## src/rtl/prime_if.sv

```systemverilog
// Signal bundle for the prime detector: the nibble inputs, the clear strobe,
// and the combinational, registered and counted results.
interface prime_if #(
  parameter int unsigned COUNT_W = 8
);
  logic               A;
  logic               B;
  logic               C;
  logic               D;
  logic               clr_count;
  logic               F;
  logic               F_q;
  logic [COUNT_W-1:0] hit_count;

  // The side that supplies the nibble and consumes the results.
  modport master (
    output A, B, C, D, clr_count,
    input  F, F_q, hit_count
  );

  // The detector itself.
  modport slave (
    input  A, B, C, D, clr_count,
    output F, F_q, hit_count
  );
endinterface

```

## src/rtl/prime.sv

```systemverilog
// 4-bit prime detector. F is a pure mask lookup on N = {A,B,C,D}. F_q is F
// delayed by one clock, and hit_count counts the clock edges at which F was 1,
// saturating at all-ones.
module prime #(
  parameter logic [15:0] PRIME_MASK = 16'h28AC,
  parameter int unsigned COUNT_W    = 8
) (
  input  logic     clk,
  input  logic     rst_n,
  prime_if.slave   bus
);

  localparam logic [COUNT_W-1:0] COUNT_MAX = '1;

  logic [3:0] n;

  assign n = {bus.A, bus.B, bus.C, bus.D};

  // The mask index is the single source of truth for F, so a non-default
  // PRIME_MASK retargets the detector without touching the logic.
  assign bus.F = PRIME_MASK[n];

  // Registered copy of F for downstream sampling.
  always_ff @(posedge clk or negedge rst_n) begin
    // NOTE: state registers use non-blocking assignment so every flop
    // samples the pre-edge value of its inputs.
    if (!rst_n) begin
      bus.F_q <= 1'b0;
    end else begin
      bus.F_q <= bus.F;
    end
  end

  // Saturating hit counter with a synchronous clear.
  always_ff @(posedge clk or negedge rst_n) begin
    if (!rst_n) begin
      bus.hit_count <= '0;
    end else if (bus.clr_count) begin
      // NOTE: clear is tested first so it wins even when F=1 on the same edge.
      bus.hit_count <= '0;
    end else if (bus.F && (bus.hit_count != COUNT_MAX)) begin
      bus.hit_count <= bus.hit_count + 1'b1;
    end
  end

endmodule

```

## src/flat_wrapper.sv

```systemverilog
// flat-port wrapper written by rule: the top's interface ports become plain ports
module prime_flat 
#(
  parameter logic [15:0] PRIME_MASK = 16'h28AC,
  parameter int unsigned COUNT_W    = 8
)
  (clk, rst_n, bus_A, bus_B, bus_C, bus_D, bus_clr_count, bus_F, bus_F_q, bus_hit_count);
  prime_if #(.COUNT_W(COUNT_W)) bus_i ();
  input  logic clk;
  input  logic rst_n;
  input wire logic [$bits(bus_i.A)-1:0] bus_A;
  input wire logic [$bits(bus_i.B)-1:0] bus_B;
  input wire logic [$bits(bus_i.C)-1:0] bus_C;
  input wire logic [$bits(bus_i.D)-1:0] bus_D;
  input wire logic [$bits(bus_i.clr_count)-1:0] bus_clr_count;
  output wire logic [$bits(bus_i.F)-1:0] bus_F;
  output wire logic [$bits(bus_i.F_q)-1:0] bus_F_q;
  output wire logic [$bits(bus_i.hit_count)-1:0] bus_hit_count;
  assign bus_i.A = bus_A;
  assign bus_i.B = bus_B;
  assign bus_i.C = bus_C;
  assign bus_i.D = bus_D;
  assign bus_i.clr_count = bus_clr_count;
  assign bus_F = bus_i.F;
  assign bus_F_q = bus_i.F_q;
  assign bus_hit_count = bus_i.hit_count;
  prime #(.PRIME_MASK(PRIME_MASK), .COUNT_W(COUNT_W)) u_core (.clk(clk), .rst_n(rst_n), .bus(bus_i));
endmodule
```

## config.mk

```make
export PLATFORM = asap7
export DESIGN_NAME = prime_flat
export DESIGN_NICKNAME = d
export VERILOG_FILES = /design/src/rtl/prime_if.sv /design/src/rtl/prime.sv /design/src/flat_wrapper.sv
export SDC_FILE = /design/constraint.sdc
export NUM_CORES = 1
export LEC_CHECK = 0
export ABC_CLOCK_PERIOD_IN_PS = 240
export BUFFER_PORTS_ARGS = -buffer_cell BUFx4_ASAP7_75t_R
export CAP_MARGIN = 20
export CELL_PAD_IN_SITES_DETAIL_PLACEMENT = 1
export CELL_PAD_IN_SITES_GLOBAL_PLACEMENT = 1
export CORE_MARGIN = 1.2
export CORE_UTILIZATION = 44
export CORNER = BC
export CTS_BUF_LIST = BUFx8_ASAP7_75t_R
export DETAILED_ROUTE_END_ITERATION = 8
export GPL_TIMING_DRIVEN = 0
export PLACE_DENSITY_LB_ADDON = 0.1
export SLEW_MARGIN = 40
export SYNTH_ARGS = -nofsm -noshare
export SYNTH_HDL_FRONTEND = slang
export SYNTH_SLANG_ARGS = --single-unit
```

## constraint.sdc

```tcl
# times in ps, capacitances in fF
create_clock -name clk -period 240 [get_ports clk]
set_input_delay 36 -clock clk [delete_from_list [all_inputs] [get_ports clk]]
set_output_delay 36 -clock clk [all_outputs]
set_load 1 [all_outputs]
```

# ---- Yosys cells after proc, flatten, opt, wreduce, memory -nomap -nowiden
# Memories as Yosys holds them, arrays and structs flattened.
# Cells that the tools add are included.
dict set report classes {
  n_lt_le_gt_ge 1
  n_reduce_logical 2
  n_shift 0
  n_div 0
  n_eq_ne 1
  n_mux 3
  n_addsub 1
  n_bitwise 0
  n_mul 0
}
# op count
set ops {}
lappend ops {{$mux 8} 2}
lappend ops {{$add 8x1->8 const B} 1}
lappend ops {{$ne 8x8->1 const B} 1}
lappend ops {{$lt 4x5->1 const B} 1}
lappend ops {{$reduce_bool 2->1} 1}
lappend ops {{$logic_and 1x1->1} 1}
lappend ops {{$mux 1} 1}
dict set report word_totals {
  ff_bits 9
  latchBits 0
  output_inout_bits 10
  input_bits 7
  mem_bits_ro 16
  word_cells 11
  mem_count 1
  mem_bits_rw 0
}
# name depth width rd rd_clocked_by_memory_dff wr line
set memory_table {}
lappend memory_table {{(no name shown)} 16 1 1 0 0 prime.sv:21} ;# assign bus.F = PRIME_MASK[n];

# ---- Longest topological paths before layout
# Gate-level depths: netlist of the first run.
dict set report depth {
  ltp_word 5
  depth_mapped 6
  mapped_depth_nobuf 5
}

# ---- Worst setup path after synthesis of the first run
# Ideal clock, no wire load.
dict set report synth_timing {
  kind {register -> register}
  start {register u_core.bus.hit_count[1] (netlist name)}
  end {register u_core.bus.hit_count[4] (netlist name)}
  period_less_slack_ps 162.9
  setup_time_ps 5.9
  setup_slack_ps 77.1
  required_time_ps 234.1
  n_path_buf 1
  arrival_time_ps 157.0
  path_stages_with_launch 5
  path_cell_list {DFFASRHQNx1 > OR4x1 > BUFx2 > OR4x1 > OA211x2}
}
dict set report synth_via {
  elab_chain_len 3
  elab_cells_between_ends 6
  cone_classes {add/sub (1); eq/ne (1); mux (2); reduce/logical (2)}
}
# item line
set synth_rtl {}
lappend synth_rtl {{$add 8x1->8 or $ne 8x8->1 (tied branches)} {prime.sv:42, prime.sv:41}}
lappend synth_rtl {{$mux 8 or $logic_and 1x1->1 (tied branches)} prime.sv:41} ;# end else if (bus.F && (bus.hit_count != COUNT_MAX)) begin
lappend synth_rtl {{$mux 8 or $reduce_bool 2->1 (tied branches)} n/a}
# Parallel ways exist; a longest one is shown, timed or not. The select of a mux whose other input is x is not followed.
# A chain may end at the register's enable or synchronous reset.

# ---- Worst setup path in the final report of the first run
dict set report layout_timing {
  start {register u_core.bus.hit_count[1] (netlist name)}
  end {register u_core.bus.hit_count[4] (netlist name)}
}
dict set report layout_via {
  elab_chain_len 3
  elab_cells_between_ends 6
  cone_classes {add/sub (1); eq/ne (1); mux (2); reduce/logical (2)}
}
# item line
set layout_rtl {}
lappend layout_rtl {{$add 8x1->8 or $ne 8x8->1 (tied branches)} {prime.sv:42, prime.sv:41}}
lappend layout_rtl {{$mux 8 or $logic_and 1x1->1 (tied branches)} prime.sv:41}
lappend layout_rtl {{$mux 8 or $reduce_bool 2->1 (tied branches)} n/a}
# Parallel ways exist; a longest one is shown, timed or not. The select of a mux whose other input is x is not followed.

==> impl_metrics.tcl, run 1 <==
set metrics [dict create \
    status "finished clean" \
    dp_slack_ps 67.7 \
    root_buffer "BUFx8" \
    nets 93 \
    synth_warnings 1 \
    cts_buffer_depth 2 \
    first_iter_violations 16 \
    clockPowerShare_pct 56.2 \
    syn_avg_cell_area_um2 0.135 \
    postCtsSetupBuffers 0 \
    placedCellCount 109 \
    worst_pin_slew_ps 44.0 \
    intPower_uw 105 \
    setup_viol 0 \
    chipWidth_um 6.59 \
    grt_pass1_wl_um 298 \
    cts_tree "built" \
    start_util_pct 49.7 \
    grt_usage_pct 5.72 \
    finalMaxSlewViolations 0 \
    wl_per_cell_um 1.64 \
    route.m4.wl_um 16 \
    cap_violations 0 \
    drt-total-wl_um 185 \
    power_density_mw_per_mm2 12600 \
    grt_pass1_vias 617 \
    top_layer_used "M5" \
    grt_max_degree 11 \
    io_buffers 16 \
    die_h_um 6.59 \
    leakage_nw 5.11 \
    finalSetupTns_ps 0 \
    holdWs_ps 4.77 \
    cts_made_buffers 3 \
    setup_slack_ps 66.0 \
    wl_m2_um 66 \
    fin_skew_ps 0.670 \
    switching_share_pct 24.7 \
    start_kind "register" \
    p_comb_share_pct 16.4 \
    htreeDepth 1 \
    crit_arrival_ps 193 \
    layout.cells.non_filler 113 \
    drtAntennaViolNets 0 \
    ios 17 \
    reg2reg_from "u_core.bus.hit_count[1]" \
    post_cts_resized 0 \
    place.gp.congestion 0.485 \
    path_max_fanout 7 \
    hold_viol_final 0 \
    drc_errors 0 \
    num_rows 14 \
    endpoint_kind "register" \
    syn_area_um2 7.71 \
    area_growth_pct 43.7 \
    period_needed_ps 174 \
    max_freq_ghz 5.75 \
    overflow 0 \
    ys_ff_latch 9 \
    ir_drop_mv 4.59 \
    dieArea_um2 43.4 \
    m3_length_um 95 \
    fillers 124 \
    max-slew-margin-rel_pct 86.2 \
    drive_gt1_share_pct 34.1 \
    clk_latency_ps 32 \
    fin_util_pct 71.4 \
    critical_path_class "register to register" \
    first_pass_iters 3 \
    vias_per_cell 5.50 \
    hp-class "input port to asynchronous set/reset pin" \
    seq_power_share_pct 27.4 \
    finalCritPeriodShare_pct 72.5 \
    syn-instance-count 57 \
    power_switching_uw 34.4 \
    hold_buffers 0 \
    required_ps 259 \
    core_area_um2 15.5 \
    cts.sink_count 9 \
    clkTransAtPathRegs_ps 8 \
    rsz0062_at_grt "no" \
    yosysSeqAreaShare_pct 44.2 \
    dpl.hpwl_um 141 \
    via_count 622 \
    timing.critical_path.from "u_core.bus.hit_count[1]" \
    diodes 0 \
    ys_types 20 \
]
[critical path: stages, from the launching register on]
cell and delay, ps:
DFFASRHQNx1 54, OR4x1 31, BUFx2 22, INVx1 12, AND2x2 20, OA211x2 20
[cells by family (layout without fill, tap and decap cells)]
family          Yosys count  in the layout  share of synthesized area, %
other cells               1              9                         0.567
buf+inv                  17             37                          11.7
compound gates           14             14                          24.0
simple gates             16             16                          19.5
flops                     9              9                          44.2
[stage by stage]
step           total power [mW]  area (um^2)
6_report                  0.139         11.1
5_1_grt                   0.143         11.1
2_1_floorplan            0.0507         8.06
3_3_place_gp             0.0611         10.5
3_5_place_dp             0.0614         10.5
4_1_cts                   0.140         11.1
[cell usage after synthesis]
cell type | instances | share of area (%)
AND2x2 | 1 | 1.1
AND3x1 | 4 | 4.5
AO221x1 | 1 | 1.9
AOI211x1 | 1 | 2.3
AOI21x1 | 1 | 1.5
AOI221x1 | 2 | 5.3
BUFx2 | 1 | 0.95
BUFx6f | 1 | 1.9
DFFASRHQNx1 | 9 | 44
INVx1 | 14 | 7.9
INVx3 | 1 | 0.95
NOR2x1 | 3 | 3.4
OA211x2 | 2 | 3.0
OA21x2 | 3 | 4.0
OAI21x1 | 4 | 6.0
OR2x2 | 1 | 1.1
OR3x1 | 1 | 1.1
OR4x1 | 5 | 6.6
OR5x1 | 1 | 1.5
TIEHIx1 | 1 | 0.57
[per-layer routing]
| layer | global-route usage, % | vias up |
|---|---|---|
| M7 | 0 | - |
| M6 | 0 | 0 |
| M5 | 3.35 | 0 |
| M4 | 2.27 | 4 |
| M3 | 11.1 | 39 |
| M2 | 11.4 | 339 |
| M1 | - | 240 |
[power by group through the flow]
stage	logic [mW]	clock network [mW]	registers, mW
after CTS	0.0230	0.0785	0.0382
after detailed placement	0.0227	0	0.0387
final	0.0229	0.0784	0.0382
after global routing	0.0241	0.0806	0.0383
after global placement	0.0225	0	0.0387
after floorplan	0.0122	0	0.0385
[worst paths after layout]
kind                                                 to  slack [ps]  depth (start not counted)
worst min-delay path            u_core.bus.hit_count[4]           5                          1
worst min register to register  u_core.bus.hit_count[3]          49                          1
min in group clk                u_core.bus.hit_count[7]          17                          2
worst max register to register  u_core.bus.hit_count[4]          66                          5
max in group asynchronous       u_core.bus.hit_count[2]         226                          1
worst max-delay path            u_core.bus.hit_count[4]          66                          5
[cells in the final DEF, fill, tap and decap left out]
| cell type | n |
|---|---|
| OR5x1 | 1 |
| AOI21x1 | 1 |
| BUFx8 | 3 |
| AO221x1 | 1 |
| AOI221x1 | 2 |
| AOI211x1 | 1 |
| INVx3 | 1 |
| OR3x1 | 1 |
| BUFx4 | 16 |
| AND2x2 | 1 |
| OR2x2 | 1 |
| BUFx2 | 1 |
| NOR2x1 | 3 |
| INVx1 | 15 |
| BUFx6f | 1 |
| OA211x2 | 2 |
| OA21x2 | 3 |
| OAI21x1 | 4 |
| AND3x1 | 4 |
| TIEHIx1 | 9 |
| DFFASRHQNx1 | 9 |
| OR4x1 | 5 |
[registers in the layout, summed over array words and instances, names as in the netlist]
signal	count
u_core.bus.F_q	1
u_core.bus.hit_count	8
[layout make-up]
| cell class | instances | area [um^2] | area share, % |
|---|---|---|---|
| Inverter | 15 | 0.685 | 6.18 |
| Clock inverter | 1 | 0.0437 | 0.395 |
| Tie cell | 9 | 0.394 | 3.55 |
| Timing Repair Buffer | 16 | 1.63 | 14.7 |
| Multi-Input combinational cell | 30 | 3.35 | 30.3 |
| Clock buffer | 3 | 0.525 | 4.74 |
| Buffer | 2 | 0.219 | 1.97 |
| Tap cell | 28 | 0.816 | 7.37 |
| Sequential cell | 9 | 3.41 | 30.8 |
Power figures use the tool's default switching activity.
==> run 2: changes to the inputs <==
- ABC_AREA: not set -> 1
- ABC_CLOCK_PERIOD_IN_PS: 240 -> 145
- CORE_UTILIZATION: 44 -> 39
- clock period: 240 -> 145 ps (I/O delays scaled with it)
==> impl_metrics.tcl, run 2 <==
set metrics [dict create \
    status "complete, but fails checks" \
    violations "negative setup slack" \
    path_max_fanout 4 \
    grt_pass1_wl_um 387 \
    io_buffers 15 \
    largest_register_ff_count 8 \
    cap_violations 0 \
    crit_arrival_ps 170 \
    syn_area_um2 10.7 \
    wl_per_cell_um 1.40 \
    endpoint_kind "register" \
    die_h_um 7.65 \
    htreeDepth 1 \
    chipWidth_um 7.65 \
    worst_pin_slew_ps 36.9 \
    setup_viol 7 \
    reg_top3 "u_core.bus.hit_count x8, u_core.bus.F_q x1" \
    route.m4.wl_um 14 \
    synth_warnings 1 \
    syn-instance-count 88 \
    reg2reg_slack_ps -6 \
    cts_buffer_depth 2 \
    hold_viol_final 0 \
    async_reset_ff_share_pct 100 \
    leakage_nw 9.96 \
    clockPowerShare_pct 47.6 \
    reg2reg_from "u_core.bus.hit_count[4]" \
    synthTopCellsByCount "NAND2x1 (25), INVx1 (15), NOR2x1 (10)" \
    dpl.hpwl_um 160 \
    crit_chain "NOR2x1, NAND2x1, NOR2x2, OAI21x1, NAND2x1, NAND2x1" \
    clkTransAtPathRegs_ps 8 \
    root_buffer "BUFx8" \
    power_switching_uw 85.6 \
    dpl_cell_area_um2 13.7 \
    start_kind "register" \
    hp-class "input port to asynchronous set/reset pin" \
    mostFrequentLayoutCell "NAND2x1" \
    cts_tree "built" \
    layout.cells.non_filler 172 \
    placedCellCount 147 \
    period_needed_ps 151 \
    synth_ff_type "DFFASRHQNx1" \
    ir_drop_mv 8.57 \
    cp_slowest_cell "DFFASRHQNx1" \
    largest_register "u_core.bus.hit_count" \
    start_util_pct 42.6 \
    switching_share_pct 30.5 \
    crit_top_cell "NAND2x1" \
    drive_gt1_share_pct 40.4 \
    ys_types 16 \
    synthMostInstantiatedCell "NAND2x1" \
    finalMaxSlewViolations 0 \
    num_rows 18 \
    intPower_uw 195 \
    cts_made_buffers 3 \
    critPathMaxStageDelay_ps 48 \
    max_freq_ghz 6.61 \
    dieArea_um2 58.4 \
    p_comb_share_pct 27.1 \
    vias_per_cell 4.84 \
    worstReg2RegEnd "u_core.bus.hit_count[4]" \
    diodes 0 \
    final_cell_mix "NAND2x1 (24), BUFx3 (18), BUFx4 (14)" \
    place.gp.congestion 0.449 \
    final_area_um2 16.3 \
    synth_top_area_share_pct 31.8 \
    grt_max_degree 10 \
    critical_path_class "register to register" \
    overflow 0 \
    ios 17 \
    reg2reg_depth 6 \
    core_area_um2 25.2 \
    yosys.area.top_type "DFFASRHQNx1" \
    max-slew-margin-rel_pct 88.5 \
    grt_pass1_vias 872 \
    area_growth_pct 52.3 \
    clk_latency_ps 32 \
    setup_slack_ps -6.36 \
    fin_skew_ps 0.856 \
    syn_avg_cell_area_um2 0.122 \
    m3_length_um 132 \
    first_pass_iters 2 \
    drt-total-wl_um 241 \
    power_density_mw_per_mm2 17100 \
    required_ps 164 \
    wl_m2_um 84 \
    drtAntennaViolNets 0 \
    cts.sink_count 9 \
    yosysSeqAreaShare_pct 31.8 \
    first_iter_violations 9 \
    nets 144 \
    drc_errors 0 \
    seq_power_share_pct 25.3 \
    synthTopCellsByArea "DFFASRHQNx1 (32%), NAND2x1 (20%), NOR2x1 (8.2%)" \
    ys_ff_latch 9 \
    rsz0062_at_grt "yes" \
    grt_usage_pct 5.29 \
    finalCritPeriodShare_pct 104 \
    via_count 832 \
]
-- run 2: changes by cell type in the layout (fill, tap and decap cells not counted), sizes merged, moves of 3 or more --
cell   before  now
OR4         5    0
AOI21       1    6
NOR2        3   14
BUF        21   40
OA21        3    0
NAND2       0   27
NOR3        0    4
AND3        4    1
-- run 2: layer usage --
layer,up-vias,GRT usage [%],share of wire (%)
M1,349,-,-
M2,447,10.1,35
M3,26,11.5,55
M4,10,1.55,5.8
M5,0,2.53,3.7
M6,0,0,0
M7,-,0,0
-- run 2: kinds of logic after synthesis --
kind of cell	Yosys count	share of synthesized area (%)
AO/OA/AOI/OAI	10	10.9
XOR/XNOR	1	1.49
buffers and inverters	17	7.34
flip-flops	9	31.8
other	1	0.408
AND/OR/NAND/NOR	50	48.1
-- run 2: timing repair --
item | in CTS | in global routing
hold buffers | 1 | 0
setup buffers | 15 | 5
pin swaps | 10 | 5
gates resized for setup | 6 | 1
endpoints found under the hold margin | 9 | 0
endpoints found under the setup margin | 12 | 13
-- run 2: layout make-up --
| class | instances | area, um^2 |
|---|---|---|
| Clock buffer | 3 | 0.525 |
| Fill cell | 220 | 8.85 |
| Inverter | 16 | 0.758 |
| Tie cell | 9 | 0.394 |
| Clock inverter | 1 | 0.0437 |
| Buffer | 1 | 0.0729 |
| Multi-Input combinational cell | 61 | 6.60 |
| Timing Repair Buffer | 36 | 3.48 |
| Tap cell | 36 | 1.05 |
| Sequential cell | 9 | 3.41 |
-- run 2: how the worst max path moves through the flow --
stage / depth (start not counted) / start / to
global placement: 6 / u_core.bus.hit_count[4] / u_core.bus.hit_count[2]
finish: 6 / u_core.bus.hit_count[4] / u_core.bus.hit_count[4]
global route: 6 / u_core.bus.hit_count[6] / u_core.bus.hit_count[4]
detailed placement: 6 / u_core.bus.hit_count[4] / u_core.bus.hit_count[2]
floorplan: 6 / u_core.bus.hit_count[4] / u_core.bus.hit_count[0]
CTS: 6 / u_core.bus.hit_count[4] / u_core.bus.hit_count[4]
-- run 2: per-stage QoR --
stage               power [mW]  TNS [ps]  hold slack [ps]  util, %  setup slack (ps)
global placement         0.137     -60.9             29.1     54.2             -16.4
finish                   0.280     -29.8             1.12     64.9             -6.36
floorplan                0.115     -18.6             4.85        -             -6.21
detailed placement       0.138     -75.7             29.5     54.2             -18.4
global route             0.289     -79.4             1.45     64.9             -12.0
CTS                      0.278     -27.0             1.55     63.1             -4.47
-- run 2: worst max-delay path: cells and delay by family (launching register included) --
| family | cells | cell delay (ps) |
|---|---|---|
| simple gates | 5 | 68 |
| compound gates | 1 | 20 |
| flops | 1 | 48 |
-- run 2: power groups by stage --
stage	logic (mW)	clock network, mW	registers (mW)
floorplan	0.0423	0	0.0724
global placement	0.0645	0	0.0729
detailed placement	0.0654	0	0.0730
CTS	0.0734	0.134	0.0711
global route	0.0803	0.137	0.0713
finish	0.0759	0.133	0.0709
==> run 3: changes to the inputs <==
- SETUP_SLACK_MARGIN: not set -> 2.0
==> impl_metrics.tcl, run 3 (synthesis gave the netlist of run 2 again) <==
set metrics [dict create \
    leakage_nw 10.6 \
    drc_errors 0 \
    crit_arrival_ps 170 \
    dpl.hpwl_um 160 \
    num_rows 18 \
    clk_latency_ps 32 \
    holdWs_ps 1.06 \
    status "complete, but fails checks" \
    start_util_pct 42.6 \
    ios 17 \
    start_kind "register" \
    reg2reg_depth 7 \
    rsz0062_at_grt "yes" \
    largest_register_ff_count 8 \
    worstReg2RegEnd "u_core.bus.hit_count[3]" \
    area_growth_pct 57.3 \
    endpoint_kind "register" \
    reg2reg_slack_ps -6 \
    drt-total-wl_um 263 \
    die_h_um 7.65 \
    max_freq_ghz 6.60 \
    power_density_mw_per_mm2 17200 \
    required_ps 164 \
    worst_pin_slew_ps 37.4 \
    fin_skew_ps 0.995 \
    grt_pass1_wl_um 387 \
    cp_slowest_cell "DFFASRHQNx1" \
    mostFrequentLayoutCell "NAND2x1" \
    fin_util_pct 67.0 \
    chipWidth_um 7.65 \
    first_pass_iters 2 \
    wl_per_cell_um 1.49 \
    place.gp.congestion 0.449 \
    period_needed_ps 151 \
    via_count 885 \
    hp-class "input port to asynchronous set/reset pin" \
    cts.sink_count 9 \
    dieArea_um2 58.4 \
    reg_top3 "u_core.bus.hit_count x8, u_core.bus.F_q x1" \
    cap_violations 0 \
    seq_area_um2 3.41 \
    crit_buf_inv 2 \
    vias_per_cell 5.00 \
    setup_viol 7 \
    finalMaxSlewViolations 0 \
    critical_path_class "register to register" \
    overflow 0 \
    multi_input_area_um2 6.60 \
    reg2reg_from "u_core.bus.hit_count[2]" \
    grt_max_degree 10 \
    fillers 208 \
    htreeDepth 1 \
    setup_slack_ps -6.45 \
    grt_usage_pct 5.29 \
    core_area_um2 25.2 \
    io_buffers 15 \
    crit_family "flip-flops" \
    grt_pass1_vias 872 \
    clkTransAtPathRegs_ps 9 \
    p_total_uw 290 \
    hold_viol_final 0 \
    first_iter_violations 4 \
    finalCritPeriodShare_pct 104 \
    path_max_fanout 3 \
    drive_gt1_share_pct 44.0 \
    cts_buffer_depth 2 \
    cts_tree "built" \
    drtAntennaViolNets 0 \
    violations "negative setup slack" \
    ir_drop_mv 8.21 \
    final_cell_mix "NAND2x1 (24), BUFx3 (23), BUFx4 (12)" \
    critPathMaxStageDelay_ps 51 \
    crit_chain "NOR2x2, NAND2x2, NOR2x2, BUFx6f, BUFx6f, OAI21x1, AOI21x1" \
    root_buffer "BUFx8" \
    nets 149 \
    cts_made_buffers 3 \
    largest_register "u_core.bus.hit_count" \
    max-slew-margin-rel_pct 88.3 \
    diodes 0 \
]
[run 3: cell types whose count changed in the layout (fill, tap and decap cells not counted), sizes merged]
cell	change
BUF	+5
[run 3: worst register-to-register path, stage delays in order (launching register included)]
cell and delay, ps:
DFFASRHQNx1 51, NOR2x2 16, NAND2x2 12, NOR2x2 12
BUFx6f 16, BUFx6f 13, OAI21x1 7, AOI21x1 10
[run 3: power by group]
| group | total, mW | internal [mW] | leakage [nW] | switching [mW] |
|---|---|---|---|---|
| registers | 0.0711 | 0.0662 | 0.942 | 0.00486 |
| clock network | 0.134 | 0.0949 | 0.473 | 0.0395 |
| logic | 0.0846 | 0.0392 | 9.18 | 0.0454 |
[run 3: area by class of cell]
cell class              instances  share of cell area (%)
clock inverters                 1                   0.259
tie cells                       9                    2.33
flip-flops and latches          9                    20.2
inverters                      16                    4.75
well taps                      36                    6.22
clock buffers                   3                    3.11
repair buffers                 41                    23.6
multi-input cells              61                    39.1
plain buffers                   1                   0.432
[run 3: through the flow]
stage / setup slack [ps] / TNS, ps / instance area, um^2 / cells
6_report: -6.45 / -26.8 / 16.9 / 177
4_1_cts: -4.47 / -27.0 / 15.9 / 167
2_1_floorplan: -6.21 / -18.6 / 11.1 / 96
3_5_place_dp: -18.4 / -75.7 / 13.7 / 147
5_1_grt: -11.1 / -69.0 / 16.9 / 177
3_3_place_gp: -16.4 / -60.9 / 13.7 / 147
[run 3: worst max path at each step]
| stage | start | end | depth (start not counted) |
|---|---|---|---|
| after CTS | u_core.bus.hit_count[4] | u_core.bus.hit_count[4] | 6 |
| after floorplan | u_core.bus.hit_count[4] | u_core.bus.hit_count[0] | 6 |
| after global placement | u_core.bus.hit_count[4] | u_core.bus.hit_count[2] | 6 |
| after global routing | u_core.bus.hit_count[4] | u_core.bus.hit_count[3] | 7 |
| after detailed placement | u_core.bus.hit_count[4] | u_core.bus.hit_count[2] | 6 |
| final | u_core.bus.hit_count[2] | u_core.bus.hit_count[3] | 7 |
[run 3: routing by layer]
layer	wire length, um	GRT usage [%]	vias to the layer above	part of all wire, %
M1	-	-	359	-
M2	92	10.1	488	35
M3	148	11.5	28	56
M4	13	1.55	10	4.9
M5	9	2.53	0	3.4
M6	0	0	0	0
M7	0	0	-	0
[run 3: timing repair]
item	CTS	global route
pin swaps	10	5
setup buffers	15	10
hold buffers	1	0
setup endpoints to repair	13	15
gates resized for setup	7	6
hold endpoints to repair	9	0
